--- src/rtl/lamp_pkg.sv ---
// Shared definitions for the staircase lamp controller.
//   lamp_state_e : FSM state encoding, also driven out on the debug state port
//   odd_parity   : three-way switch function (lamp follows odd parity)
package lamp_pkg;

  // OFF/ON/WARN encoding is visible on the debug port, so keep it fixed
  typedef enum logic [1:0] {
    ST_OFF  = 2'b00,
    ST_ON   = 2'b01,
    ST_WARN = 2'b10
  } lamp_state_e;

  localparam int unsigned NUM_SWITCHES = 3;

  // Any single switch flip changes the result, which is what makes it three-way
  function automatic logic odd_parity(input logic [NUM_SWITCHES-1:0] sw);
    return ^sw;
  endfunction

endpackage

--- src/rtl/lamp_timer_ctrl_switch_debounce.sv ---
// Two-flop synchroniser followed by a stability debouncer for one raw switch.
// Ports:
//   clk   in  system clock, rising edge
//   rst   in  asynchronous active-high reset
//   sw_i  in  raw switch level, asynchronous to clk, may bounce
//   sw_o  out debounced level, registered
module switch_debounce
  import lamp_pkg::*;
#(
  parameter int unsigned DEB_CYCLES = 4
) (
  input  logic clk,
  input  logic rst,
  input  logic sw_i,
  output logic sw_o
);

  // Sized to hold DEB_CYCLES-1 even when DEB_CYCLES is 1
  localparam int unsigned CNT_W = $clog2(DEB_CYCLES + 1);

  logic             sync1_q;
  logic             sync2_q;
  logic             deb_q;
  logic             deb_d;
  logic [CNT_W-1:0] cnt_q;
  logic [CNT_W-1:0] cnt_d;

  // Metastability guard: only sync2_q is used downstream
  always_ff @(posedge clk or posedge rst) begin
    if (rst) begin
      sync1_q <= 1'b0;
      sync2_q <= 1'b0;
    end else begin
      sync1_q <= sw_i;
      sync2_q <= sync1_q;
    end
  end

  // Count consecutive mismatching edges; the last one of DEB_CYCLES commits the new level.
  // The count stops at DEB_CYCLES-1 because that edge also clears it.
  always_comb begin
    deb_d = deb_q;
    cnt_d = '0;
    if (sync2_q != deb_q) begin
      if (cnt_q == CNT_W'(DEB_CYCLES - 1)) begin
        deb_d = sync2_q;
        cnt_d = '0;
      end else begin
        cnt_d = cnt_q + CNT_W'(1);
      end
    end
  end

  always_ff @(posedge clk or posedge rst) begin
    if (rst) begin
      deb_q <= 1'b0;
      cnt_q <= '0;
    end else begin
      deb_q <= deb_d;
      cnt_q <= cnt_d;
    end
  end

  assign sw_o = deb_q;

endmodule

--- src/rtl/lamp_timer_ctrl.sv ---
// Staircase lamp controller: debounces three switches, turns the lamp on/off on every
// change of their odd parity, switches it off automatically after ON_CYCLES, and drives
// a buzzer with a confirmation beep per toggle plus a warning pattern before auto-off.
// Ports:
//   clk     in  system clock, rising edge
//   rst     in  asynchronous active-high reset
//   S1..S3  in  raw switches, asynchronous, may bounce
//   F       out lamp drive, registered
//   Buzzer  out buzzer drive, registered
//   state   out [1:0] FSM state for debug (OFF=00, ON=01, WARN=10)
module lamp_timer_ctrl
  import lamp_pkg::*;
#(
  parameter int unsigned DEB_CYCLES  = 4,
  parameter int unsigned ON_CYCLES   = 1000,
  parameter int unsigned WARN_CYCLES = 100,
  parameter int unsigned BEEP_CYCLES = 8
) (
  input  logic       clk,
  input  logic       rst,
  input  logic       S1,
  input  logic       S2,
  input  logic       S3,
  output logic       F,
  output logic       Buzzer,
  output logic [1:0] state
);

  localparam int unsigned TIMER_W = $clog2(ON_CYCLES);
  localparam int unsigned BEEP_W  = $clog2(BEEP_CYCLES + 1);

  logic [NUM_SWITCHES-1:0] sw_raw;
  logic [NUM_SWITCHES-1:0] sw_deb;

  lamp_state_e        state_q;
  lamp_state_e        state_d;
  logic [TIMER_W-1:0] timer_q;
  logic [TIMER_W-1:0] timer_d;
  logic [BEEP_W-1:0]  beep_cnt_q;
  logic [BEEP_W-1:0]  beep_cnt_d;
  logic [BEEP_W-1:0]  warn_cnt_q;
  logic [BEEP_W-1:0]  warn_cnt_d;
  logic               warn_phase_q;
  logic               warn_phase_d;
  logic               parity_q;
  logic               parity_c;
  logic               toggle_c;
  logic               f_q;
  logic               f_d;
  logic               buzzer_q;
  logic               buzzer_d;

  assign sw_raw = {S3, S2, S1};

  // One synchroniser/debouncer per switch
  for (genvar i = 0; i < NUM_SWITCHES; i++) begin : g_sw
    switch_debounce #(
      .DEB_CYCLES(DEB_CYCLES)
    ) u_switch_debounce (
      .clk (clk),
      .rst (rst),
      .sw_i(sw_raw[i]),
      .sw_o(sw_deb[i])
    );
  end

  // A toggle is any change of debounced parity; simultaneous flips cancel out
  assign parity_c = odd_parity(sw_deb);
  assign toggle_c = (parity_c != parity_q);

  // Next state, timer, beep and warning pattern
  always_comb begin
    state_d      = state_q;
    timer_d      = (timer_q != '0) ? timer_q - TIMER_W'(1) : '0;
    beep_cnt_d   = (beep_cnt_q != '0) ? beep_cnt_q - BEEP_W'(1) : '0;
    warn_cnt_d   = '0;
    warn_phase_d = 1'b0;

    unique case (state_q)
      ST_OFF: begin
        if (toggle_c) begin
          state_d = ST_ON;
          timer_d = TIMER_W'(ON_CYCLES - 1);
        end
      end
      ST_ON: begin
        if (toggle_c) begin
          state_d = ST_OFF;
        end else if (timer_q == TIMER_W'(WARN_CYCLES)) begin
          state_d = ST_WARN;
        end
      end
      ST_WARN: begin
        if (toggle_c) begin
          state_d = ST_OFF;
        end else if (timer_q == '0) begin
          state_d = ST_OFF;
        end
      end
      default: begin
        state_d = ST_OFF;
      end
    endcase

    // Every accepted toggle restarts the confirmation beep
    if (toggle_c) begin
      beep_cnt_d = BEEP_W'(BEEP_CYCLES);
    end

    // Warning pattern: starts high on entry, flips every BEEP_CYCLES cycles
    if (state_d == ST_WARN) begin
      if (state_q != ST_WARN) begin
        warn_phase_d = 1'b1;
        warn_cnt_d   = BEEP_W'(BEEP_CYCLES - 1);
      end else if (warn_cnt_q == '0) begin
        warn_phase_d = ~warn_phase_q;
        warn_cnt_d   = BEEP_W'(BEEP_CYCLES - 1);
      end else begin
        warn_phase_d = warn_phase_q;
        warn_cnt_d   = warn_cnt_q - BEEP_W'(1);
      end
    end

    f_d      = (state_d != ST_OFF);
    buzzer_d = (beep_cnt_d != '0) | ((state_d == ST_WARN) & warn_phase_d);
  end

  always_ff @(posedge clk or posedge rst) begin
    if (rst) begin
      state_q      <= ST_OFF;
      timer_q      <= '0;
      beep_cnt_q   <= '0;
      warn_cnt_q   <= '0;
      warn_phase_q <= 1'b0;
      parity_q     <= 1'b0;
      f_q          <= 1'b0;
      buzzer_q     <= 1'b0;
    end else begin
      state_q      <= state_d;
      timer_q      <= timer_d;
      beep_cnt_q   <= beep_cnt_d;
      warn_cnt_q   <= warn_cnt_d;
      warn_phase_q <= warn_phase_d;
      parity_q     <= parity_c;
      f_q          <= f_d;
      buzzer_q     <= buzzer_d;
    end
  end

  assign F      = f_q;
  assign Buzzer = buzzer_q;
  assign state  = state_q;

endmodule

--- config.mk ---
export PLATFORM = ihp-sg13g2
export DESIGN_NAME = lamp_timer_ctrl
export DESIGN_NICKNAME = d
export VERILOG_FILES = /design/src/rtl/lamp_pkg.sv /design/src/rtl/lamp_timer_ctrl_switch_debounce.sv /design/src/rtl/lamp_timer_ctrl.sv
export SDC_FILE = /design/constraint.sdc
export NUM_CORES = 1
export LEC_CHECK = 0
export ABC_AREA = 1
export BUFFER_PORTS_ARGS = -buffer_cell sg13g2_buf_4
export CORE_MARGIN = 25
export CORE_UTILIZATION = 37
export DETAILED_ROUTE_END_ITERATION = 12
export SYNTH_ARGS = -nofsm -noshare
export SYNTH_HDL_FRONTEND = slang
export SYNTH_SLANG_ARGS = --single-unit
--- constraint.sdc ---
create_clock -name clk -period 1.65 [get_ports clk]
set_input_delay 0.4125 -clock clk [delete_from_list [all_inputs] [get_ports clk]]
set_output_delay 0.4125 -clock clk [all_outputs]
set_load 0.02 [all_outputs]
==> results of run 1 <==
power groups by stage:
| stage | combinational [mW] | clock, mW | sequential, mW |
|---|---|---|---|
| final | 0.768 | 0.442 | 1.83 |
| after global routing | 0.869 | 0.503 | 1.84 |
| after CTS | 0.781 | 0.455 | 1.83 |
| after detailed placement | 0.772 | 0 | 1.85 |
| after global placement | 0.758 | 0 | 1.84 |
| after floorplan | 0.562 | 0 | 1.84 |
worst max path at each step:
stage | start | to | slack [ns] | cells after the start
finish | g_sw[2].u_switch_debounce.sw_o | F | 0.34 | 8
global route | g_sw[2].u_switch_debounce.sw_o | F | 0.20 | 8
CTS | g_sw[2].u_switch_debounce.sw_o | F | 0.33 | 8
detailed placement | g_sw[2].u_switch_debounce.sw_o | F | 0.33 | 8
global placement | g_sw[2].u_switch_debounce.sw_o | timer_q[4] | 0.34 | 8
floorplan | rst | Buzzer | 0.30 | 1
area by class of cell:
cell class	instances	share of cell area [%]
sequential	42	58.3
multi-input combinational	98	27.4
timing repair buffer	17	5.19
inverter	28	4.47
clock buffer	9	3.70
clock inverter	6	0.925
cell usage after synthesis, types with 2 or more instances:
library cell / number / area, sq um
sg13g2_a21oi_1: 9 / 81.6
sg13g2_nand3_1: 6 / 54.4
sg13g2_nor2_1: 17 / 123
sg13g2_o21ai_1: 11 / 99.8
sg13g2_nor3_1: 4 / 36.3
sg13g2_nand3b_1: 3 / 38.1
sg13g2_nand2b_1: 4 / 36.3
sg13g2_and3_1: 4 / 50.8
sg13g2_mux2_1: 2 / 36.3
sg13g2_nand2_2: 3 / 32.7
sg13g2_nor2b_1: 3 / 27.2
sg13g2_xor2_1: 5 / 72.6
sg13g2_nand2_1: 15 / 109
sg13g2_inv_1: 27 / 147
sg13g2_nor3_2: 2 / 32.7
sg13g2_xnor2_1: 5 / 72.6
sg13g2_dfrbpq_1: 42 / 2060
state kept, by name, indices dropped and copies added (netlist names):
register                        flops
warn_cnt_q                          4
g_sw.u_switch_debounce.sync2_q      3
g_sw.u_switch_debounce.cnt_q        9
state                               2
beep_cnt_q                          4
timer_q                            10
warn_phase_q                        1
parity_q                            1
F                                   1
g_sw.u_switch_debounce.sw_o         3
g_sw.u_switch_debounce.sync1_q      3
Buzzer                              1
through the flow:
step / total power [mW] / setup slack (ns) / util (%) / instances
CTS: 3.07 / 0.328 / 42.2 / 200
global route: 3.22 / 0.203 / 42.2 / 200
floorplan: 2.40 / 0.298 / - / 168
global placement: 2.60 / 0.344 / 40.3 / 185
finish: 3.04 / 0.338 / 42.2 / 200
detailed placement: 2.62 / 0.331 / 40.3 / 185
logic make-up after synthesis:
group | share of synthesized area [%]
simple gates | 18.4
flops | 64.6
buf+inv | 4.96
compound gates | 5.70
xor+xnor | 4.56
mux | 1.77
layer usage:
layer / share of wire (%) / global-route usage, %
Metal2: 54 / 8.31
Metal3: 45 / 4.78
Metal4: 0.68 / 0
Metal5: 0 / 0
worst reg2reg max path: cells and delay by family (launching register included):
family                    cells  stage delay (ns)
and+or+nand+nor               3             0.29
buffers and inverters         2             0.19
xor gates and xnor gates      3             0.49
DFF                           1             0.22
==> run summary, run 1 <==
==================================================================================================
Clock transition time at the flip-flop clock pins of the worst setup and hold paths        0.04 ns
Slowest cell on the critical path                                                     sg13g2_xnor2_1
Filler Cell Count                                                                              519
Pin count of the biggest net entering global routing                                             9
Drt via density                                                                               5.68
DRC viols                                                                                        0
Startpoint of the tightest hold check path                                            g_sw[1].u_switch_debounce.sync1_q
Min-Delay Path Class                                                                    reg -> reg
Area post-placement                                                                     3370 sq um
Largest delay share family, worst path                                                XOR/XNOR gates
Top-Level Pins                                                                                   9
Final clock skew                                                                        0.00455 ns
CTS Hold Buffers Added                                                                           0
Total number of H-tree levels                                                                    3
Post-CTS Repair Setup Buffers                                                                    0
Gate Count Post-Synth                                                                          168
Internal power of the cells                                                                2.28 mW
DPL Wire Length                                                                       2960 microns
Clock tree from TritonCTS                                                                     done
Routed length on Metal2                                                               2140 microns
Crit. End Element                                                                         register
Worst R2R Start                                                                       g_sw[2].u_switch_debounce.sw_o
GR Util All Layers                                                                           3.17%
Worst stage delay on the critical path                                                     0.25 ns
WHS Path Cells                                                                                   0
Power share of the clock group                                                               14.5%
Maximum achievable frequency                                                             0.762 GHz
Vias in the first global route                                                               1,226
Share of final-layout standard cells stronger than drive strength 1                          13.5%
Routed wl Metal4                                                                        27 microns
Status                                                                                finished, final reports clean
Most frequent cell on the critical path                                               sg13g2_xnor2_1
Least-Margin Pin Slew                                                                     0.261 ns
Most common library cell in the layout ignoring fill and taps                         sg13g2_dfrbpq_1
Number of cell rows                                                                             24
Max_slew headroom                                                                            89.6%
Number of max-slew violations in the final report                                                0
Data required time at the worst endpoint                                                   1.76 ns
Number of endpoints with negative hold slack in the final report                                 0
Std-Cell Core Area                                                                      8360 sq um
Final total negative setup slack                                                              0 ns
Seq/Total Area, Yosys                                                                        64.6%
Worst EP arrival                                                                           1.43 ns
Cell at the root of the clock tree                                                    sg13g2_buf_4
Detail Route Antenna Nets                                                                        0
Number of buffers added by the clock tree synthesis step                                         9
Total gr overflow                                                                                0
Max-cap violations                                                                               0
Shortest period the worst path allows                                                      1.31 ns
Count of inserted tapcells                                                                       0
Relative contribution of sequential cells to total power                                     60.2%
Gpl congestion                                                                               0.487
Count of buffer and inverter cells on the critical path                                          2
NumNets Final                                                                                  201
Category of the critical setup timing path                                              reg -> reg
Seq cells post-synth                                                                            42
Critical-path cell list                                                               xnor2_1, xnor2_1, xnor2_1, nor3_2, inv_4, buf_1, nand2_1, nand2b_1
Pins over their fanout limit                                                                     0
Final antenna diode count                                                                        0
Cell area power density                                                                860 nW/um^2
Count of yosys warnings during synthesis                                                         1
Setup repair after global routing missed its margin                                             no
Net Sw Power                                                                              0.760 mW
Number of port buffers                                                                           8
Worst hold margin                                                                         0.194 ns
Latest clock arrival within the worst-skew pair                                            0.23 ns
Global-route wire length before repair                                                6990 microns
Static leakage power                                                                        315 nW
Prevailing post-synth register cell                                                   sg13g2_dfrbpq_1
Final WL                                                                              3950 microns
Number of setup violations in the final report                                                   0
Final instance area                                                                     3530 sq um
Synth Area per Inst                                                                     19.0 sq um
Area added between synthesis and finish                                                      10.9%
Routed wire per std cell                                                              19.7 microns
Initial DRC Count                                                                               70
Clk sinks                                                                                       42
DR pass1 iterations                                                                              4
Type of element launching the critical path                                               register
Clock Path Buffers                                                                               2
Critical R2R Capture                                                                             F
Commonest non-fill, non-tap cells in the layout                                       42 x sg13g2_dfrbpq_1, 33 x sg13g2_inv_1, 17 x sg13g2_nor2_1, 17 x sg13g2_buf_4, 15 x sg13g2_nand2_1
Syn Std Cell Area                                                                       3180 sq um
Crit Path Max Fanout                                                                             8
Starting Density                                                                             38.1%
Syn nets                                                                                       173
Post-CTS sizing                                                                                  0
Flop2flop setup slack                                                                      0.34 ns
Reg2Reg Depth                                                                                    8
Vias after detailed routing                                                                  1,135
Min-Delay Endpoint                                                                    g_sw[1].u_switch_debounce.sync2_q
Metal3 routed WL                                                                      1780 microns
Highest ir drop seen on vdd                                                                3050 uV
Area of combinational cells with multiple inputs                                         969 sq um
Synth unique cells                                                                              23
Final clock period utilization by the worst path                                             79.5%
DIE HEIGHT                                                                             143 microns
Die footprint                                                                         20,400 sq um
Sequential cell area                                                                    2060 sq um
Initial antenna violation count                                                                  0
Die width                                                                              143 microns
Switching Share                                                                              25.0%
Combinational fraction of design power                                                       25.3%
==================================================================================================
Power figures use the tool's default switching activity.
==> inputs of run 2 (changes only) <==
==> constraint.sdc (replaced) <==
create_clock -name clk -period 1.3 [get_ports clk]
set_input_delay 0.325 -clock clk [delete_from_list [all_inputs] [get_ports clk]]
set_output_delay 0.325 -clock clk [all_outputs]
set_load 0.02 [all_outputs]
==> run summary, run 2 (synthesized netlist as in run 1, its figures left out) <==
==================================================================================================
Vias in the first global route                                                               1,197
Routed wire per std cell                                                              19.3 microns
Count of buffer and inverter cells on the critical path                                          3
Reg2Reg Depth                                                                                    8
Number of cells on the critical path                                                             8
Status                                                                                finished, final reports clean
Clock Path Buffers                                                                               2
Largest reg by FF count                                                                    timer_q
Share of the core filled with cells                                                          42.6%
DR pass1 iterations                                                                              4
Pin count of the biggest net entering global routing                                             9
Vias after detailed routing                                                                  1,097
Maximum achievable frequency                                                             0.862 GHz
Pins over their fanout limit                                                                     0
Number of port buffers                                                                           8
Final WL                                                                              3910 microns
Share of final-layout standard cells stronger than drive strength 1                          13.9%
Number of buffers added by the clock tree synthesis step                                         9
Min-Delay Path Class                                                                     in -> reg
Cell area power density                                                               1110 nW/um^2
Static leakage power                                                                        318 nW
Number of setup violations in the final report                                                   0
Shortest period the worst path allows                                                      1.16 ns
Cell at the root of the clock tree                                                    sg13g2_buf_4
Max reg flops                                                                                   10
Die width                                                                              143 microns
Clock tree from TritonCTS                                                                     done
GR Util All Layers                                                                           3.16%
Highest ir drop seen on vdd                                                                4460 uV
Max-cap violations                                                                               0
Final antenna diode count                                                                        0
Largest delay share family, worst path                                                XOR/XNOR gates
Max_slew headroom                                                                            90.7%
Commonest non-fill, non-tap cells in the layout                                       42 x sg13g2_dfrbpq_1, 33 x sg13g2_inv_1, 17 x sg13g2_nor2_1, 17 x sg13g2_buf_4, 15 x sg13g2_nand2_1
Filler Cell Count                                                                              496
Worst stage delay on the critical path                                                     0.21 ns
DIE HEIGHT                                                                             143 microns
Initial antenna violation count                                                                  0
Worst hold margin                                                                         0.183 ns
Area added between synthesis and finish                                                      11.9%
Final instance area                                                                     3560 sq um
Global-route wire length before repair                                                6910 microns
Final clock period utilization by the worst path                                             89.3%
Crit Path Max Fanout                                                                             8
Post-layout power                                                                          3.94 mW
Std-Cell Core Area                                                                      8360 sq um
Clk sinks                                                                                       42
Initial DRC Count                                                                               74
Category of the critical setup timing path                                              reg -> reg
NumNets Final                                                                                  203
Count of inserted tapcells                                                                       0
Worst EP arrival                                                                           1.26 ns
Number of cell rows                                                                             24
Top-Level Pins                                                                                   9
Area post-placement                                                                     3370 sq um
WHS Path Cells                                                                                   1
Most frequent cell on the critical path                                               sg13g2_xnor2_1
Total number of H-tree levels                                                                    3
Total gr overflow                                                                                0
Starting Density                                                                             38.1%
Most common library cell in the layout ignoring fill and taps                         sg13g2_dfrbpq_1
Largest registers                                                                     timer_q (10), g_sw.u_switch_debounce.cnt_q (9)
DPL Wire Length                                                                       2890 microns
Final clock skew                                                                        0.00404 ns
Final total negative setup slack                                                              0 ns
Number of endpoints with negative hold slack in the final report                                 0
Detail Route Antenna Nets                                                                        0
Setup repair after global routing missed its margin                                             no
Data required time at the worst endpoint                                                   1.40 ns
Crit. End Element                                                                         register
Drt via density                                                                               5.43
Critical-path cell list                                                               xnor2_1, xnor2_1, xnor2_1, buf_8, nor3_2, inv_4, buf_1, o21ai_1
Type of element launching the critical path                                               register
Clock transition time at the flip-flop clock pins of the worst setup and hold paths        0.04 ns
Least-Margin Pin Slew                                                                     0.234 ns
DRC viols                                                                                        0
Latest clock arrival within the worst-skew pair                                            0.23 ns
Die footprint                                                                         20,400 sq um
Gpl congestion                                                                               0.487
CTS Hold Buffers Added                                                                           0
Number of max-slew violations in the final report                                                0
Slowest cell on the critical path                                                     sg13g2_dfrbpq_1
==================================================================================================
[run 2: changes by cell type in the layout (fill, tap and decap cells not counted), sizes merged]
cell / delta
buf: +2
[run 2: per-stage QoR]
| step | std cells | setup WS [ns] |
|---|---|---|
| after floorplan | 168 | 0.0350 |
| after global placement | 186 | 0.126 |
| after detailed placement | 186 | 0.0441 |
| after CTS | 201 | 0.0398 |
| after global routing | 202 | 0.0276 |
| final | 202 | 0.139 |
[run 2: final cells by class]
| cell class | count | area (sq um) | area share (%) |
|---|---|---|---|
| flip-flops and latches | 42 | 2060 | 57.8 |
| inverters | 28 | 158 | 4.43 |
| multi-input cells | 98 | 969 | 27.2 |
| repair buffers | 19 | 214 | 6.01 |
| clock buffers | 9 | 131 | 3.67 |
| clock inverters | 6 | 32.7 | 0.917 |
[run 2: path summary, 6_finish.rpt]
path / slack, ns / startpoint / endpoint
max: 0.14 / g_sw[2].u_switch_debounce.sw_o / timer_q[6]
min: 0.18 / S2 / g_sw[1].u_switch_debounce.sync1_q
max reg2reg: 0.14 / g_sw[2].u_switch_debounce.sw_o / timer_q[6]
min reg2reg: 0.19 / g_sw[0].u_switch_debounce.sync1_q / g_sw[0].u_switch_debounce.sync2_q
max in group asynchronous: 0.59 / rst / F
min in group asynchronous: 0.43 / rst / g_sw[0].u_switch_debounce.sync1_q
[run 2: power by group]
part / switching, mW / total (mW) / internal (mW)
Combinational: 0.540 / 1.07 / 0.526
Clock: 0.286 / 0.554 / 0.268
Sequential: 0.131 / 2.32 / 2.19
Total: 0.958 / 3.94 / 2.98
[run 2: routing by layer]
metal,wire [microns],GRT usage [%]
Metal2,2160,8.19
Metal3,1710,4.85
Metal4,41,0
Metal5,0,0
[run 2: repair_timing]
action / in CTS / in global routing
endpoints found under the setup margin: 0 / 14
setup buffers: 0 / 1
hold endpoints to repair: 0 / 0
gates resized for setup: 0 / 0
[run 2: worst reg2reg max path: cells and delay by family, from the launching register on]
family / cells / stage delay [ns]
xor gates and xnor gates: 3 / 0.36
buffers and inverters: 3 / 0.27
DFF: 1 / 0.21
and+or+nand+nor: 1 / 0.12
AOI/OAI and AO/OA: 1 / 0.06
==> inputs of run 3 (changes only) <==
--- a/config.mk
+++ b/config.mk
@@ -7,9 +7,12 @@
 export LEC_CHECK = 0
 export ABC_AREA = 1
 export BUFFER_PORTS_ARGS = -buffer_cell sg13g2_buf_4
+export CORE_ASPECT_RATIO = 0.9
 export CORE_MARGIN = 25
 export CORE_UTILIZATION = 37
 export DETAILED_ROUTE_END_ITERATION = 12
+export PLACE_DENSITY_LB_ADDON = 0.3
+export SKIP_LAST_GASP = 1
 export SYNTH_ARGS = -nofsm -noshare
 export SYNTH_HDL_FRONTEND = slang
 export SYNTH_SLANG_ARGS = --single-unit
==> run summary, run 3 (synthesized netlist as in run 1, its figures left out) <==
==================================================================================================
DRC viols                                                                                        0
Crit. End Element                                                                         register
Total number of H-tree levels                                                                    3
Shortest period the worst path allows                                                      1.21 ns
Worst stage delay on the critical path                                                     0.21 ns
Die footprint                                                                         20,400 sq um
Final antenna diode count                                                                        0
Crit Path Max Fanout                                                                             6
DIE HEIGHT                                                                             138 microns
Share of the core filled with cells                                                          44.5%
Count of buffer and inverter cells on the critical path                                          1
Setup repair after global routing missed its margin                                            yes
Count of inserted tapcells                                                                       0
Initial antenna violation count                                                                  0
Number of port buffers                                                                           8
Number of setup violations in the final report                                                   0
Min-Delay Path Class                                                                     in -> reg
Placed cell count                                                                              187
Final WL                                                                              4300 microns
Clk sinks                                                                                       42
DPL Wire Length                                                                       3140 microns
Most common library cell in the layout ignoring fill and taps                         sg13g2_dfrbpq_1
Starting Density                                                                             39.5%
GR Util All Layers                                                                           3.23%
Share of final-layout standard cells stronger than drive strength 1                          15.0%
Type of element launching the critical path                                               register
Clock tree from TritonCTS                                                                     done
Number of max-slew violations in the final report                                                0
Gpl congestion                                                                               0.476
Clock transition time at the flip-flop clock pins of the worst setup and hold paths        0.04 ns
Commonest non-fill, non-tap cells in the layout                                       42 x sg13g2_dfrbpq_1, 33 x sg13g2_inv_1, 17 x sg13g2_buf_4, 16 x sg13g2_nor2_1, 15 x sg13g2_nand2_1
Area added between synthesis and finish                                                      12.8%
Highest ir drop seen on vdd                                                                5310 uV
Most frequent cell on the critical path                                               sg13g2_nand2_2
Cell at the root of the clock tree                                                    sg13g2_buf_4
Detail Route Antenna Nets                                                                        0
Data required time at the worst endpoint                                                   1.41 ns
Cell area power density                                                               1100 nW/um^2
Max reg flops                                                                                   10
Largest registers                                                                     timer_q (10), g_sw.u_switch_debounce.cnt_q (9)
Vias after detailed routing                                                                  1,176
Filler Cell Count                                                                              477
DR pass1 iterations                                                                              3
Die width                                                                              148 microns
Status                                                                                finished, final reports clean
Std-Cell Core Area                                                                      8060 sq um
Least-Margin Pin Slew                                                                     0.221 ns
Final clock period utilization by the worst path                                             92.9%
Total gr overflow                                                                                0
Vias in the first global route                                                               1,279
Number of cell rows                                                                             22
Number of buffers added by the clock tree synthesis step                                         9
Largest delay share family, worst path                                                simple AND/OR/NAND/NOR gates
Max_slew headroom                                                                            91.2%
Routed wire per std cell                                                              20.8 microns
Clock Path Buffers                                                                               2
Post-layout power                                                                          3.94 mW
CTS Hold Buffers Added                                                                           0
Slowest cell on the critical path                                                     sg13g2_dfrbpq_1
Max-cap violations                                                                               0
Final clock skew                                                                        0.00397 ns
Pin count of the biggest net entering global routing                                             9
Initial DRC Count                                                                               56
Layout Cells excl Fill                                                                         207
Maximum achievable frequency                                                             0.828 GHz
Critical-path cell list                                                               nor2_2, nand4_1, nor3_2, nand3_1, buf_1, nand2_1, nand2_2, nand2_2, nand2b_1
Pins over their fanout limit                                                                     0
Top-Level Pins                                                                                   9
Latest clock arrival within the worst-skew pair                                            0.23 ns
Static leakage power                                                                        296 nW
Global-route wire length before repair                                                7340 microns
NumNets Final                                                                                  208
Number of endpoints with negative hold slack in the final report                                 0
Final total negative setup slack                                                              0 ns
Drt via density                                                                               5.68
Worst EP arrival                                                                           1.32 ns
Largest reg by FF count                                                                    timer_q
Category of the critical setup timing path                                              reg -> reg
==================================================================================================
-- run 3: what timing repair did --
action | CTS | global route
endpoints found under the setup margin | 0 | 9
resized for setup | 0 | 1
hold endpoints to repair | 0 | 0
setup buffers | 0 | 5
-- run 3: path summary, 6_finish.rpt --
kind                                              startpoint                                 to  slack (ns)  cells after the start
max in group asynchronous                                rst                         timer_q[7]        0.55                      4
max                                               timer_q[0]                                  F        0.09                      9
max reg2reg                                       timer_q[0]                                  F        0.09                      9
min                                                       S3  g_sw[2].u_switch_debounce.sync1_q        0.18                      1
min in group asynchronous                                rst  g_sw[0].u_switch_debounce.sync2_q        0.38                      2
min reg2reg                g_sw[0].u_switch_debounce.sync1_q  g_sw[0].u_switch_debounce.sync2_q        0.20                      0
-- run 3: per-stage QoR --
stage	setup slack, ns	hold WS, ns	area (sq um)
after floorplan	0.0350	0.184	3180
after global placement	0.173	0.185	3390
after detailed placement	0.118	0.185	3390
after CTS	0.104	0.171	3550
after global routing	-0.0375	0.151	3590
final	0.0924	0.182	3590
-- run 3: layer usage --
layer   track usage (%)  wire [microns]  vias up
Metal4                0              53        0
Metal3             5.27            1870       12
Metal2             7.94            2370      518
Metal1                -               -      646
Metal5                0               0        -
-- run 3: report_power, final --
| part | internal (mW) | switching (mW) |
|---|---|---|
| Sequential | 2.19 | 0.138 |
| Clock | 0.268 | 0.285 |
| Combinational | 0.498 | 0.563 |
| Total | 2.95 | 0.985 |
-- run 3: cell type report --
| cell class | instances | area (sq um) | area share (%) |
|---|---|---|---|
| Clock buffer | 9 | 131 | 3.64 |
| Clock inverter | 6 | 32.7 | 0.910 |
| Inverter | 28 | 158 | 4.40 |
| Multi-Input combinational cell | 98 | 973 | 27.1 |
| Sequential cell | 42 | 2060 | 57.3 |
| Timing Repair Buffer | 24 | 240 | 6.67 |
